### src/rtl/zled_pkg.sv
// Shared types and constants for the status-LED blink-code scheduler.
// No logic; no latency or flow control of its own.
package zled_pkg;

  typedef enum logic [1:0] {
    ST_IDLE = 2'd0,
    ST_ON   = 2'd1,
    ST_OFF  = 2'd2,
    ST_GAP  = 2'd3
  } zled_state_t;

  localparam int CODE_W           = 4;
  localparam int DEF_TICK_DIV     = 2_500_000;
  localparam int DEF_ON_TICKS     = 2;
  localparam int DEF_OFF_TICKS    = 2;
  localparam int DEF_GAP_TICKS    = 8;
  localparam int HB_PERIOD        = 10;

  function automatic int max3(input int a, input int b, input int c);
    int m;
    m = (a > b) ? a : b;
    return (m > c) ? m : c;
  endfunction

endpackage

### src/rtl/zled_tick_gen.sv
// Prescaler: 1-cycle tick every TICK_DIV cycles, synchronous clear restarts the count.
// Tick is decoded from the counter register; no backpressure.
module zled_tick_gen #(
  parameter int TICK_DIV = 4
) (
  input  logic clk,
  input  logic rst_n,
  input  logic clr,
  output logic tick
);

  localparam int W = (TICK_DIV > 1) ? $clog2(TICK_DIV) : 1;
  localparam logic [W-1:0] LAST = W'(TICK_DIV - 1);

  logic [W-1:0] cnt;

  always_ff @(posedge clk or negedge rst_n) begin
    if (!rst_n)           cnt <= '0;
    else if (clr)         cnt <= '0;
    else if (cnt == LAST) cnt <= '0;
    else                  cnt <= cnt + 1'b1;
  end

  assign tick = (cnt == LAST);

endmodule

### src/rtl/zled_pattern_ctrl.sv
// Fixed-priority LED sharer: winner blinks its code (N pulses + gap), outputs registered, grant visible 1 cycle after eligibility.
// Non-preemptive; dropping the request aborts to the gap. ZLED_HEARTBEAT_EN adds an idle heartbeat on oLed.
module zled_pattern_ctrl
  import zled_pkg::*;
#(
  parameter int NUM_SRC   = 4,
  parameter int TICK_DIV  = DEF_TICK_DIV,
  parameter int ON_TICKS  = DEF_ON_TICKS,
  parameter int OFF_TICKS = DEF_OFF_TICKS,
  parameter int GAP_TICKS = DEF_GAP_TICKS
) (
  input  logic                       iClk,
  input  logic                       iRstN,
  input  logic [NUM_SRC-1:0]         iReq,
  input  logic [CODE_W*NUM_SRC-1:0]  iCode,
  output logic                       oLed,
  output logic [NUM_SRC-1:0]         oGrant,
  output logic                       oBusy
);

  localparam int IDX_W = (NUM_SRC > 1) ? $clog2(NUM_SRC) : 1;
  localparam int PH_W  = $clog2(max3(ON_TICKS, OFF_TICKS, GAP_TICKS) + 1);

  zled_state_t         state, state_nxt;
  logic [PH_W-1:0]     phase, phase_nxt;
  logic [CODE_W-1:0]   pulse, pulse_nxt;
  logic [IDX_W-1:0]    idx, idx_nxt, sel;
  logic                any_elig, tick, clr;
  logic                led_nxt, busy_nxt;
  logic [NUM_SRC-1:0]  grant_nxt;

  zled_tick_gen #(.TICK_DIV(TICK_DIV)) u_tick (
    .clk   (iClk),
    .rst_n (iRstN),
    .clr   (clr),
    .tick  (tick)
  );

  // Descending scan so the lowest eligible index wins.
  always_comb begin
    any_elig = 1'b0;
    sel      = '0;
    for (int k = NUM_SRC - 1; k >= 0; k--) begin
      if (iReq[k] && (iCode[CODE_W*k +: CODE_W] != '0)) begin
        any_elig = 1'b1;
        sel      = IDX_W'(k);
      end
    end
  end

`ifdef ZLED_HEARTBEAT_EN
  logic [3:0] hb_cnt, hb_nxt;

  always_ff @(posedge iClk or negedge iRstN) begin
    if (!iRstN) hb_cnt <= '0;
    else        hb_cnt <= hb_nxt;
  end
`endif

  always_comb begin
    state_nxt = state;
    phase_nxt = phase;
    pulse_nxt = pulse;
    idx_nxt   = idx;
    clr       = 1'b0;
    led_nxt   = 1'b0;
    grant_nxt = oGrant;
    busy_nxt  = oBusy;
`ifdef ZLED_HEARTBEAT_EN
    hb_nxt    = hb_cnt;
`endif
    case (state)
      ST_IDLE: begin
        grant_nxt = '0;
        busy_nxt  = 1'b0;
        if (any_elig) begin
          state_nxt      = ST_ON;
          idx_nxt        = sel;
          pulse_nxt      = iCode[CODE_W*int'(sel) +: CODE_W];
          phase_nxt      = '0;
          clr            = 1'b1;
          led_nxt        = 1'b1;
          grant_nxt[sel] = 1'b1;
          busy_nxt       = 1'b1;
        end
`ifdef ZLED_HEARTBEAT_EN
        else begin
          if (tick) hb_nxt = (hb_cnt == 4'(HB_PERIOD - 1)) ? '0 : hb_cnt + 1'b1;
          led_nxt = (hb_nxt == 4'(HB_PERIOD - 1));
        end
`endif
      end
      ST_ON, ST_OFF: begin
        led_nxt = (state == ST_ON);
        if (!iReq[idx]) begin
          // Abort restarts the prescaler too, so the gap is full length.
          state_nxt = ST_GAP;
          phase_nxt = '0;
          clr       = 1'b1;
          led_nxt   = 1'b0;
        end else if (tick) begin
          if (state == ST_ON && phase == PH_W'(ON_TICKS - 1)) begin
            phase_nxt = '0;
            pulse_nxt = pulse - 1'b1;
            led_nxt   = 1'b0;
            state_nxt = (pulse == CODE_W'(1)) ? ST_GAP : ST_OFF;
          end else if (state == ST_OFF && phase == PH_W'(OFF_TICKS - 1)) begin
            phase_nxt = '0;
            led_nxt   = 1'b1;
            state_nxt = ST_ON;
          end else begin
            phase_nxt = phase + 1'b1;
          end
        end
      end
      ST_GAP: begin
        if (tick) begin
          if (phase == PH_W'(GAP_TICKS - 1)) begin
            phase_nxt = '0;
            state_nxt = ST_IDLE;
            grant_nxt = '0;
            busy_nxt  = 1'b0;
          end else begin
            phase_nxt = phase + 1'b1;
          end
        end
      end
      default: state_nxt = ST_IDLE;
    endcase
  end

  always_ff @(posedge iClk or negedge iRstN) begin
    if (!iRstN) begin
      state  <= ST_IDLE;
      phase  <= '0;
      pulse  <= '0;
      idx    <= '0;
      oLed   <= 1'b0;
      oGrant <= '0;
      oBusy  <= 1'b0;
    end else begin
      state  <= state_nxt;
      phase  <= phase_nxt;
      pulse  <= pulse_nxt;
      idx    <= idx_nxt;
      oLed   <= led_nxt;
      oGrant <= grant_nxt;
      oBusy  <= busy_nxt;
    end
  end

endmodule

### config.mk
export PLATFORM = ihp-sg13g2
export DESIGN_NAME = zled_pattern_ctrl
export DESIGN_NICKNAME = d
export VERILOG_FILES = /design/src/rtl/zled_pkg.sv /design/src/rtl/zled_tick_gen.sv /design/src/rtl/zled_pattern_ctrl.sv
export SDC_FILE = /design/constraint.sdc
export NUM_CORES = 1
export LEC_CHECK = 0
export ABC_AREA = 1
export ABC_CLOCK_PERIOD_IN_PS = 3600
export BUFFER_PORTS_ARGS = -buffer_cell sg13g2_buf_2
export CAP_MARGIN = 20
export CORE_ASPECT_RATIO = 0.5
export CORE_UTILIZATION = 45
export DETAILED_ROUTE_END_ITERATION = 12
export PLACE_DENSITY = 0.66
export RECOVER_POWER = 50
export SYNTH_ARGS = -nofsm -noshare
export SYNTH_HDL_FRONTEND = slang
export SYNTH_SLANG_ARGS = --single-unit
### constraint.sdc
create_clock -name iClk -period 3.6 [get_ports iClk]
set_clock_uncertainty 0.2 [all_clocks]
set_input_delay 0.54 -clock iClk [delete_from_list [all_inputs] [get_ports iClk]]
set_output_delay 0.54 -clock iClk [all_outputs]
set_load 0.005 [all_outputs]
---- Yosys cells after proc, flatten, opt, wreduce, memory -nomap -nowiden ----
Cells that the tools add are included.
cells by class
  add/subtract/negate cells ............... 3
  $mul .................................... 0
  divide/modulo/power cells ............... 0
  magnitude comparators ................... 3
  equality and inequality tests ........... 15
  shifts and indexed selects .............. 1
  multiplexer cells ....................... 51
  bitwise operators ....................... 0
  reductions and logical operators ........ 20
operators with widths
  cell                     number
  $mux W4                  14
  $mux W22                 2
  $add A22 B1 Y22 const B  1
  $eq A22 B22 Y1 const B   1
  $mux W2                  11
  $pmux W4 S2              2
  $reduce_bool A4 Y1       4
  $shiftx A16 B5 Y4        1
  $mux W1                  15
  $ne A2 B2 Y1 const B     6
  $pmux W4 S3              1
  $reduce_and A5 Y1        2
  $eq A4 B1 Y1 const B     2
  $logic_and A1 B1 Y1      7
  $lt A2 B3 Y1 const B     2
  $pmux W1 S2              3
  $pmux W2 S3              1
  $reduce_and A3 Y1        2
  $add A4 B1 Y4 const B    1
  $eq A2 B2 Y1 const B     2
  $eq A4 B3 Y1 const B     1
  $ne A4 B4 Y1 const B     1
  $reduce_bool A2 Y1       2
  $sub A4 B1 Y4 const B    1
  other kinds (8)          8
word-level totals
  flip-flop bits (word level) ............. 40
  bits in latches ......................... 0
  bits in writable memories ............... 0
  bits in read-only memories .............. 0
  input bits .............................. 22
  output and inout bits ................... 6
  memories kept ........................... 0

---- Depth between registers and ports, before layout ----
Gate-level depths: netlist of run 1.
  depth after elaboration ................. 12
  depth in mapped cells ................... 13
  mapped depth without buffers ............ 13

---- Modules after synthesis ----
From an unflattened synthesis of run 1, not the netlist that was laid out.
second synthesis, totals
  cells, all modules ...................... 320
  area, all modules ....................... 4214.8 um^2
by module, submodules not included
  module             times used  cells each  area each (um^2)
  zled_pattern_ctrl  1           203         2362.3
  zled_tick_gen      1           117         1852.5

---- Worst setup path after synthesis of run 1 ----
OpenSTA, ideal clock, no wires.
  kind .................................... input port to flip-flop
  from .................................... input port iCode[2]
  to ...................................... register u_tick.cnt[17]
  data arrival time ....................... 1.503 ns
  required time ........................... 3.271 ns
  path slack .............................. 1.768 ns
  stages on the path ...................... 12
  buffers on the path ..................... 0
  cell sequence ........................... nor2_1 > nand3_1 > nand2_1 > inv_1 > nor2_1 > nor2b_1 > nor2_1 > nor2_1 > inv_1 > nor2_1 > inv_1 > nor3_1
between the ends
  longest elaborated chain between the ends .. 6
ends and longest elaborated chain
  what                  line                     text
  start, declared       zled_pattern_ctrl.sv:15  input logic [CODE_W*NUM_SRC-1:0] iCode,
  $reduce_bool A4 Y1    zled_pattern_ctrl.sv:44  if (iReq[k] && (iCode[CODE_W*k +: CODE_W] != '0)) begin
  $logic_and A1 B1 Y1   zled_pattern_ctrl.sv:44
  $mux W1               zled_pattern_ctrl.sv:44
  $mux W1               zled_pattern_ctrl.sv:76  if (any_elig) begin
  $pmux W1 S2           zled_pattern_ctrl.sv:72  case (state)
  $mux W22              zled_tick_gen.sv:19      else if (clr) cnt <= '0;
  end signal, assigned  zled_tick_gen.sv:21      else cnt <= cnt + 1'b1;
  end, declared         zled_tick_gen.sv:15      logic [W-1:0] cnt;
No other way between the ends.
A chain may end at the register's enable or synchronous reset.

---- Final worst setup path of run 1 ----
Same ends and word-level chain as after synthesis.

==> results of run 1 <==
[area by class of cell]
type / count / area (um2) / area share
Inverter: 53 / 290 / 0.0660
Timing Repair Buffer: 34 / 288 / 0.0656
Multi-Input combinational cell: 193 / 1730 / 0.393
Sequential cell: 40 / 1960 / 0.446
Clock buffer: 9 / 131 / 0.0297
[how the worst max path moves through the flow]
stage	to	cells after the start	start	slack, ns
2_1_floorplan	u_tick.cnt[17]	12	iCode[2]	1.77
3_3_place_gp	u_tick.cnt[17]	13	iCode[2]	1.49
3_5_place_dp	u_tick.cnt[13]	13	iCode[2]	1.38
4_1_cts	u_tick.cnt[17]	13	iCode[2]	1.64
5_1_grt	u_tick.cnt[7]	13	iCode[2]	1.46
6_report	u_tick.cnt[17]	13	iCode[2]	1.64
[worst max-delay path, cell delays in order]
cell     delay (ns)
buf_2          0.06
nor2_1         0.06
nand3_1        0.08
nand2_1        0.07
inv_1          0.07
nor2_1         0.11
nor2b_1        0.15
nor2_1         0.13
nor2_1         0.14
inv_1          0.14
nor2_1         0.07
inv_1          0.12
nor3_1         0.11
[sequential cells by signal (all words and copies together), names as in the netlist]
register and flops:
u_tick.cnt 22, oLed 1, idx 2, oGrant 4, phase 4, pulse 4, state 2, oBusy 1
[report_power, final]
group          internal [W]  switching, W
registers          0.000745     0.0000473
clock network     0.0000915     0.0000941
logic              0.000125      0.000228
total              0.000961      0.000369
[through the flow]
stage | setup WS, ns | total power, W | instance area (um2) | instances | hold WS, ns
4_1_cts | 1.64 | 0.00135 | 4410 | 329 | 0.0923
3_3_place_gp | 1.49 | 0.00115 | 4270 | 320 | 0.0735
6_report | 1.64 | 0.00133 | 4400 | 329 | 0.0864
2_1_floorplan | 1.77 | 0.00105 | 3990 | 288 | 0.0579
5_1_grt | 1.46 | 0.00142 | 4400 | 329 | 0.109
3_5_place_dp | 1.38 | 0.00116 | 4270 | 320 | 0.0797
[cell usage in the layout (no fill, tap or decap), types with 4 or more instances in the layout]
master / count
a21o_1: 4
a21oi_1: 16
a22oi_1: 5
buf_1: 11
buf_2: 23
buf_4: 9
dfrbpq_1: 40
inv_1: 52
nand2_1: 35
nand3_1: 18
nor2_1: 40
nor3_1: 21
nor3_2: 6
nor4_1: 6
o21ai_1: 24
[per-layer routing]
metal | vias to the layer above | share of wire | track usage | wire length, um
Metal5 | - | 0 | 0 | 0
Metal3 | 25 | 0.46 | 0.0913 | 3020
Metal1 | 1060 | - | - | -
Metal4 | 0 | 0.017 | 0 | 115
Metal2 | 833 | 0.52 | 0.142 | 3440
[cell families after synthesis]
family,Yosys count,synth area share
compound gates,50,0.121
flops,40,0.491
xor+xnor,2,0.00727
buf+inv,55,0.0763
simple gates,141,0.305
==> metrics, run 1 <==
status finished clean; Synth top cells by count 52 x inv_1, 40 x dfrbpq_1, 40 x nor2_1; WS Path Type input port to flip-flop; post-synthesis sequential area ratio 0.491; FILL cells 517; post-DP HPWL 5.25 mm; initial antenna violation count 0; ANT nets after route 0; share of layout cells above drive strength 1 0.131; syn avg cell area 13.9 um2; final hold violation count 0; Core ar. around 8500 um2; Area Overhead vs Synth 10.1%; Static Leakage 272 nW; gp weighted congestion 0.534; cell area after synthesis 3990 um2; Critical Path End Type flip-flop; Slew Limit Fails 0; # DRC 0; Clock transition at path regs 0.04 ns; largest cells by area after synthesis dfrbpq_1 49%, nor2_1 7.3%, inv_1 7.1%, nand2_1 6.4%, o21ai_1 5.5%; tap cells 0; largest net degree at the start of global routing 9; CP Data Arrival Time 1.85 ns; die area approximately 17000 um2; Final period util 0.543; synthesized instance count 288; WL final 6.58 mm; Ports 28; Inserted Clock Buffers 9; Synth Flop Type dfrbpq_1; post-layout util 0.515; power per cell area approximately 300 nW/um2; HP Class flip-flop to flip-flop; Hold Path Depth 1; Peak supply drop 0.00344 V; GRT Total Usage 0.0569; largest fanout on the critical path 8; DRT iter0 DRCs 110; Max Freq between 500 and 600 MHz; R2R Path Start u_tick.cnt[0]; Die Width between 150 and 200 um; CTS tree done; post-CTS sizing 0; slew margin rel. 0.875; Synth top area share 0.491; total number of vias 1918; Antenna Cells 0; DR vias/cell between 5 and 6; Clock Tree Buf Depth 2; Critical R2R Capture u_tick.cnt[18]; warnings from Yosys 1; Setup-failing EPs final 0; Root Buffer buf_4; number of synthesized register bits 40; post-DR wirelength/cell roughly 20 um; setup tns final 0 ns; row count 17; R2R Setup Slk 1.74 ns; max-fanout violation count 0; worst r2r path cells 12; syn_nets 310; postcts setup bufs 0; Starting Density 0.467; Tmin final 1.96 ns; gr ovfl total 0; critical path launch point type input port; RSZ-0062 raised after global routing false; H-tree Lvls 3; Final #Nets 353; Port Buffers 27; die height 102 um; Worst Hold Path EP u_tick.cnt[0]; DR pass1 iterations 6; Synth cell types 25; first-pass GRT wire length 11.4 mm; area leader, netlist dfrbpq_1; Tightest Pin Transition 0.313 ns; most numerous cell in the Yosys netlist inv_1; hold wc startpoint u_tick.cnt[0]; # hold bufs at CTS 0; worst skew pair latency 0.23 ns; data required time at the worst endpoint 3.50 ns; max_cap viols 0; CTS sink cnt 40; vias in the first global route 2001
Note: power is estimated with default switching activity, not from simulation.
==> run 2, diff against run 1 <==
ABC_CLOCK_PERIOD_IN_PS = 1700   (was 3600)
PLACE_DENSITY = 0.69   (was 0.66)
clock period = 1.7 ns   (was 3.6 ns; I/O delays follow)
==> metrics, run 2 (synthesis gave the netlist of run 1 again) <==
Clock Tree Buf Depth 2; DR WL Metal4 approximately 160 um; tap cells 0; Inserted Clock Buffers 9; Antenna Cells 0; final hold violation count 0; Core ar. around 8500 um2; row count 17; Post-Layout Cell Count 372; Sw Share 0.289; max FFs per register 22; Clk pwr share 0.130; Area Overhead vs Synth 20.2%; CP Data Arrival Time 1.66 ns; post-DR wirelength/cell around 20 um; DRT iter0 DRCs 124; critical path launch point type flip-flop; most frequent cells in the layout 49 x buf_1, 48 x inv_1, 39 x nor2_1, 36 x dfrbpq_1, 31 x nand2_1; Final period util 1.04; HP Class flip-flop to flip-flop; # DRC 0; CTS sink cnt 40; Root Buffer buf_4; max_cap viols 0; total number of vias 2121; initial antenna violation count 0; Critical Path End Type flip-flop; Static Leakage 252 nW; H-tree Lvls 3; share of layout cells above drive strength 1 0.177; placed insts 343; switching power 0.000865 W; combinational power share 0.307; gp weighted congestion around 0.54; failing checks negative setup slack; wire length on Metal2 3.95 mm; DR vias/cell 5.70; post-DP HPWL 5.65 mm; die height roughly 100 um; FILL cells 493; data required time at the worst endpoint 1.59 ns; status finished, violations left; WL final 7.43 mm; largest fanout on the critical path 3; gr ovfl total 0; GRT Total Usage 0.0609; post-route setup slack -0.0661 ns; largest net degree at the start of global routing 9; vias in the first global route 2169; power per cell area 624 nW/um2; Slew Limit Fails 0; Max Freq 566 MHz; setup tns final -0.132 ns; Peak supply drop 0.00756 V; RSZ-0062 raised after global routing true; PnR Total Power about 0.0030 W; Port Buffers 27; worst skew pair latency 0.23 ns; Reg power frac 0.563; Crit path largest cell delay 0.19 ns; Top reg by flops u_tick.cnt; WS Path Type flip-flop to flip-flop; ANT nets after route 0; Ports 28; slew margin rel. 0.893; Clock transition at path regs 0.04 ns; first-pass GRT wire length 12.1 mm; Worst path slowest cell dfrbpq_2; Tightest Pin Transition 0.268 ns; Starting Density 0.467; Tmin final 1.77 ns; Int Power between 0.002 and 0.0025 W; die area ~17000 um2; max-fanout violation count 0; commonest non-fill, non-tap cell in the layout buf_1; worst path cell trace nand2_2, buf_1, buf_1, buf_1, buf_1, buf_1, buf_1, buf_1, buf_1, buf_1, buf_1, buf_1, buf_1, buf_1, buf_1, inv_2, nand2_2, inv_2, nor2_1, nor3_1; Final #Nets 396; # hold bufs at CTS 0; Routed Metal3 length around 3.3 mm; CP most frequent cell buf_1; DR pass1 iterations 4; R2R Setup Slk -0.07 ns; Die Width 168 um; CTS tree done; Setup-failing EPs final 3; pre-CTS setup slack -0.0117 ns
[run 2: cell type report]
class	instances	area, um2	share of cell area
Clock buffer	9	131	0.0272
Inverter	53	298	0.0620
Sequential cell	40	1970	0.410
Timing Repair Buffer	77	621	0.129
Multi-Input combinational cell	193	1780	0.372
[run 2: per-layer routing]
| metal | vias to the layer above | share of wire | GRT usage |
|---|---|---|---|
| Metal1 | 1138 | - | - |
| Metal5 | - | 0 | 0 |
| Metal2 | 933 | 0.53 | 0.148 |
| Metal3 | 50 | 0.45 | 0.0994 |
| Metal4 | 0 | 0.021 | 0.00213 |
[run 2: power groups by stage]
| stage | clock, W | sequential [W] | combinational (W) |
|---|---|---|---|
| 3_5_place_dp | 0 | 0.00169 | 0.000848 |
| 5_1_grt | 0.000443 | 0.00171 | 0.00105 |
| 4_1_cts | 0.000405 | 0.00168 | 0.000850 |
| 6_report | 0.000390 | 0.00169 | 0.000919 |
| 2_1_floorplan | 0 | 0.00167 | 0.000543 |
| 3_3_place_gp | 0 | 0.00168 | 0.000826 |
[run 2: through the flow]
stage | cell area, um2 | hold slack, ns | utilization
floorplan | 3990 | 0.0579 | -
global placement | 4460 | 0.0860 | 0.522
detailed placement | 4460 | 0.0890 | 0.522
CTS | 4590 | 0.0597 | 0.537
global route | 4800 | 0.119 | 0.562
finish | 4800 | 0.0977 | 0.562
[run 2: critical path: cells and delay by family (launching register included)]
kind                   cells  cell delay (ns)
AND/OR/NAND/NOR            4             0.21
buffers and inverters     16             1.01
flip-flops                 1             0.19
[run 2: worst paths after layout]
kind                               start  cells after the start              to
max                        u_tick.cnt[1]                     20   u_tick.cnt[3]
min reg2reg                    oGrant[3]                      2       oGrant[3]
max in group asynchronous          iRstN                      3        phase[3]
min                            oGrant[3]                      2       oGrant[3]
min in group asynchronous          iRstN                      1  u_tick.cnt[16]
max reg2reg                u_tick.cnt[1]                     20   u_tick.cnt[3]
[run 2: timing repair]
| action | CTS | global route |
|---|---|---|
| setup endpoints to repair | 0 | 19 |
| endpoints found under the hold margin | 0 | 0 |
| setup buffers | 0 | 20 |
| gates resized for setup | 0 | 18 |
==> run 3, diff against run 2 <==
ABC_AREA = default   (was 1)
CORE_MARGIN = 25   (was default)
PLACE_DENSITY = 0.68   (was 0.69)
==> metrics, run 3 <==
HP Class input port to async pin; slew margin rel. 0.876; cell area after synthesis approximately 4300 um2; commonest non-fill, non-tap cell in the layout dfrbpq_1; max_cap viols 0; DR vias/cell 6.43; switching power 0.000707 W; Crit path largest cell delay roughly 0.29 ns; Clock transition at path regs 0.05 ns; Ports 28; Clk pwr share 0.142; status finished clean; Critical Path End Type flip-flop; setup tns final 0 ns; syn_nets 299; Largest delay share family, worst path simple AND/OR/NAND/NOR gates; Final period util 0.949; share of layout cells above drive strength 1 0.116; CP Buf/Inv Count 0; post-layout util 0.548; Static Leakage 269 nW; Peak supply drop 0.00747 V; number of synthesized register bits 40; first-pass GRT wire length 13.2 mm; post-synthesis sequential area ratio 0.455; power per cell area 565 nW/um2; max-fanout violation count 0; GRT Total Usage 0.0501; gr ovfl total 0; R2R Setup Slk 0.09 ns; FILL cells between 500 and 600; Antenna Cells 0; Synth top area share 0.455; area leader, netlist dfrbpq_1; worst skew pair latency 0.23 ns; synthesized instance count 277; largest cells by area after synthesis dfrbpq_1 46%, nor2_1 5.9%, xnor2_1 5.1%, a21o_1 4.1%, nand2_1 4.0%; total number of vias 2161; die height 119 um; WL final 8.16 mm; data required time at the worst endpoint 1.61 ns; Slew Limit Fails 0; # DRC 0; Sw Share 0.258; critical path launch point type flip-flop; Port Buffers 27; worst path cell trace or4_1, nor4_1, and4_1, and3_1, nor2_1, a21o_1; WS Path Type flip-flop to flip-flop; post-DR wirelength/cell 24.3 um; CTS sink cnt 40; Area Overhead vs Synth 12.6%; Critical R2R Capture oBusy; Hold Slack 0.107 ns; largest net degree at the start of global routing 9; CTS tree done; Max Freq around 620 MHz; DRT iter0 DRCs around 160; Final #Nets 360; tap cells 0; Inserted Clock Buffers 9; max FFs per register 22; post-DP HPWL 6.55 mm; final hold violation count 0; die area 22400 um2; RSZ-0062 raised after global routing false; Worst Setup SP u_tick.cnt[15]; Int Power 0.00203 W; DR pass1 iterations 4; worst r2r path cells 6; combinational power share 0.265; Reg power frac 0.593; initial antenna violation count 0; Worst path slowest cell and4_1; Top reg by flops u_tick.cnt; Root Buffer buf_4; syn avg cell area 15.5 um2; Tmin final 1.61 ns; largest fanout on the critical path 6; CP Data Arrival Time between 1.5 and 2 ns; Tightest Pin Transition 0.312 ns; R2R Path Start u_tick.cnt[15]; Starting Density 0.486; vias in the first global route 2176; row count 17; most numerous cell in the Yosys netlist dfrbpq_1; Clock Tree Buf Depth 2; Synth Flop Type dfrbpq_1; Setup-failing EPs final 0; Die Width 188 um; Synth cell types 27; Synth top cells by count 40 x dfrbpq_1, 35 x nor2_1, 24 x nand2_1; most frequent cells in the layout 40 x dfrbpq_1, 35 x nor2_1, 32 x buf_1, 27 x buf_2, 24 x nand2_1; ANT nets after route 0; Core ar. a little under 9000 um2; gp weighted congestion 0.570; warnings from Yosys 1; H-tree Lvls 3
==> run 3: cell count changes after synthesis, moves of 6 or more <==
cell	change
inv_1	-39
or4_1	+7
xor2_1	+7
nand3_1	-7
nor3_2	-6
buf_1	+6
and2_1	+6
nand2_1	-11
a21o_1	+10
nor3_1	-11
xnor2_1	+14
nand4_1	+8
==> run 3: worst max path at each step <==
stage	end	slack, ns	cells past startpoint
6_report	oBusy	0.09	6
5_1_grt	oGrant[2]	0.0005	6
4_1_cts	u_tick.cnt[20]	0.09	8
3_5_place_dp	u_tick.cnt[10]	0.1	7
3_3_place_gp	pulse[1]	0.13	8
2_1_floorplan	u_tick.cnt[20]	0.07	6
==> run 3: cells by family after synthesis <==
kind of cell / count (synthesis) / share of synthesized area
DFF: 40 / 0.455
AOI/OAI and AO/OA: 54 / 0.132
xor gates and xnor gates: 23 / 0.0775
buffers and inverters: 22 / 0.0320
and+or+nand+nor: 137 / 0.295
muxes: 1 / 0.00885
==> run 3: through the flow <==
stage / setup slack [ns] / power [W] / instances / instance area (um2)
after floorplan: 0.0724 / 0.00211 / 277 / 4310
after global placement: 0.128 / 0.00236 / 327 / 4720
after detailed placement: 0.0972 / 0.00238 / 327 / 4720
after CTS: 0.0851 / 0.00277 / 336 / 4850
after global routing: 0.000492 / 0.00292 / 336 / 4850
final: 0.0868 / 0.00274 / 336 / 4850
==> run 3: final cells by class <==
type / count / area (um2) / share of cell area
clock buffer: 9 / 131 / 0.0269
inverter: 13 / 70.8 / 0.0146
multi-input combinational: 215 / 2210 / 0.456
sequential: 40 / 1960 / 0.404
timing repair buffer: 59 / 477 / 0.0984
==> run 3: worst register-to-register path: cells and delay by family (launching register included) <==
family / cells / stage delay [ns]
and+or+nand+nor: 5 / 0.94
DFF: 1 / 0.22
AOI/OAI and AO/OA: 1 / 0.14
==> run 3: layer usage <==
| metal | vias up | global-route usage | routed length [um] |
|---|---|---|---|
| Metal1 | 1129 | - | - |
| Metal2 | 979 | 0.124 | 4140 |
| Metal3 | 53 | 0.0815 | 3720 |
| Metal4 | 0 | 0 | 295 |
| Metal5 | - | 0 | 0 |
==> run 3: repair_timing <==
action | 4_1_cts | 5_1_grt
setup buffers | 0 | 0
setup endpoints to repair | 0 | 5
hold buffers | 0 | 0
gates resized for setup | 0 | 2
==> run 3: power groups by stage <==
stage	registers, W	clock network, W	logic (W)
after CTS	0.00162	0.000406	0.000744
after detailed placement	0.00164	0	0.000735
after global placement	0.00163	0	0.000722
after global routing	0.00164	0.000446	0.000830
after floorplan	0.00161	0	0.000505
final	0.00163	0.000389	0.000727
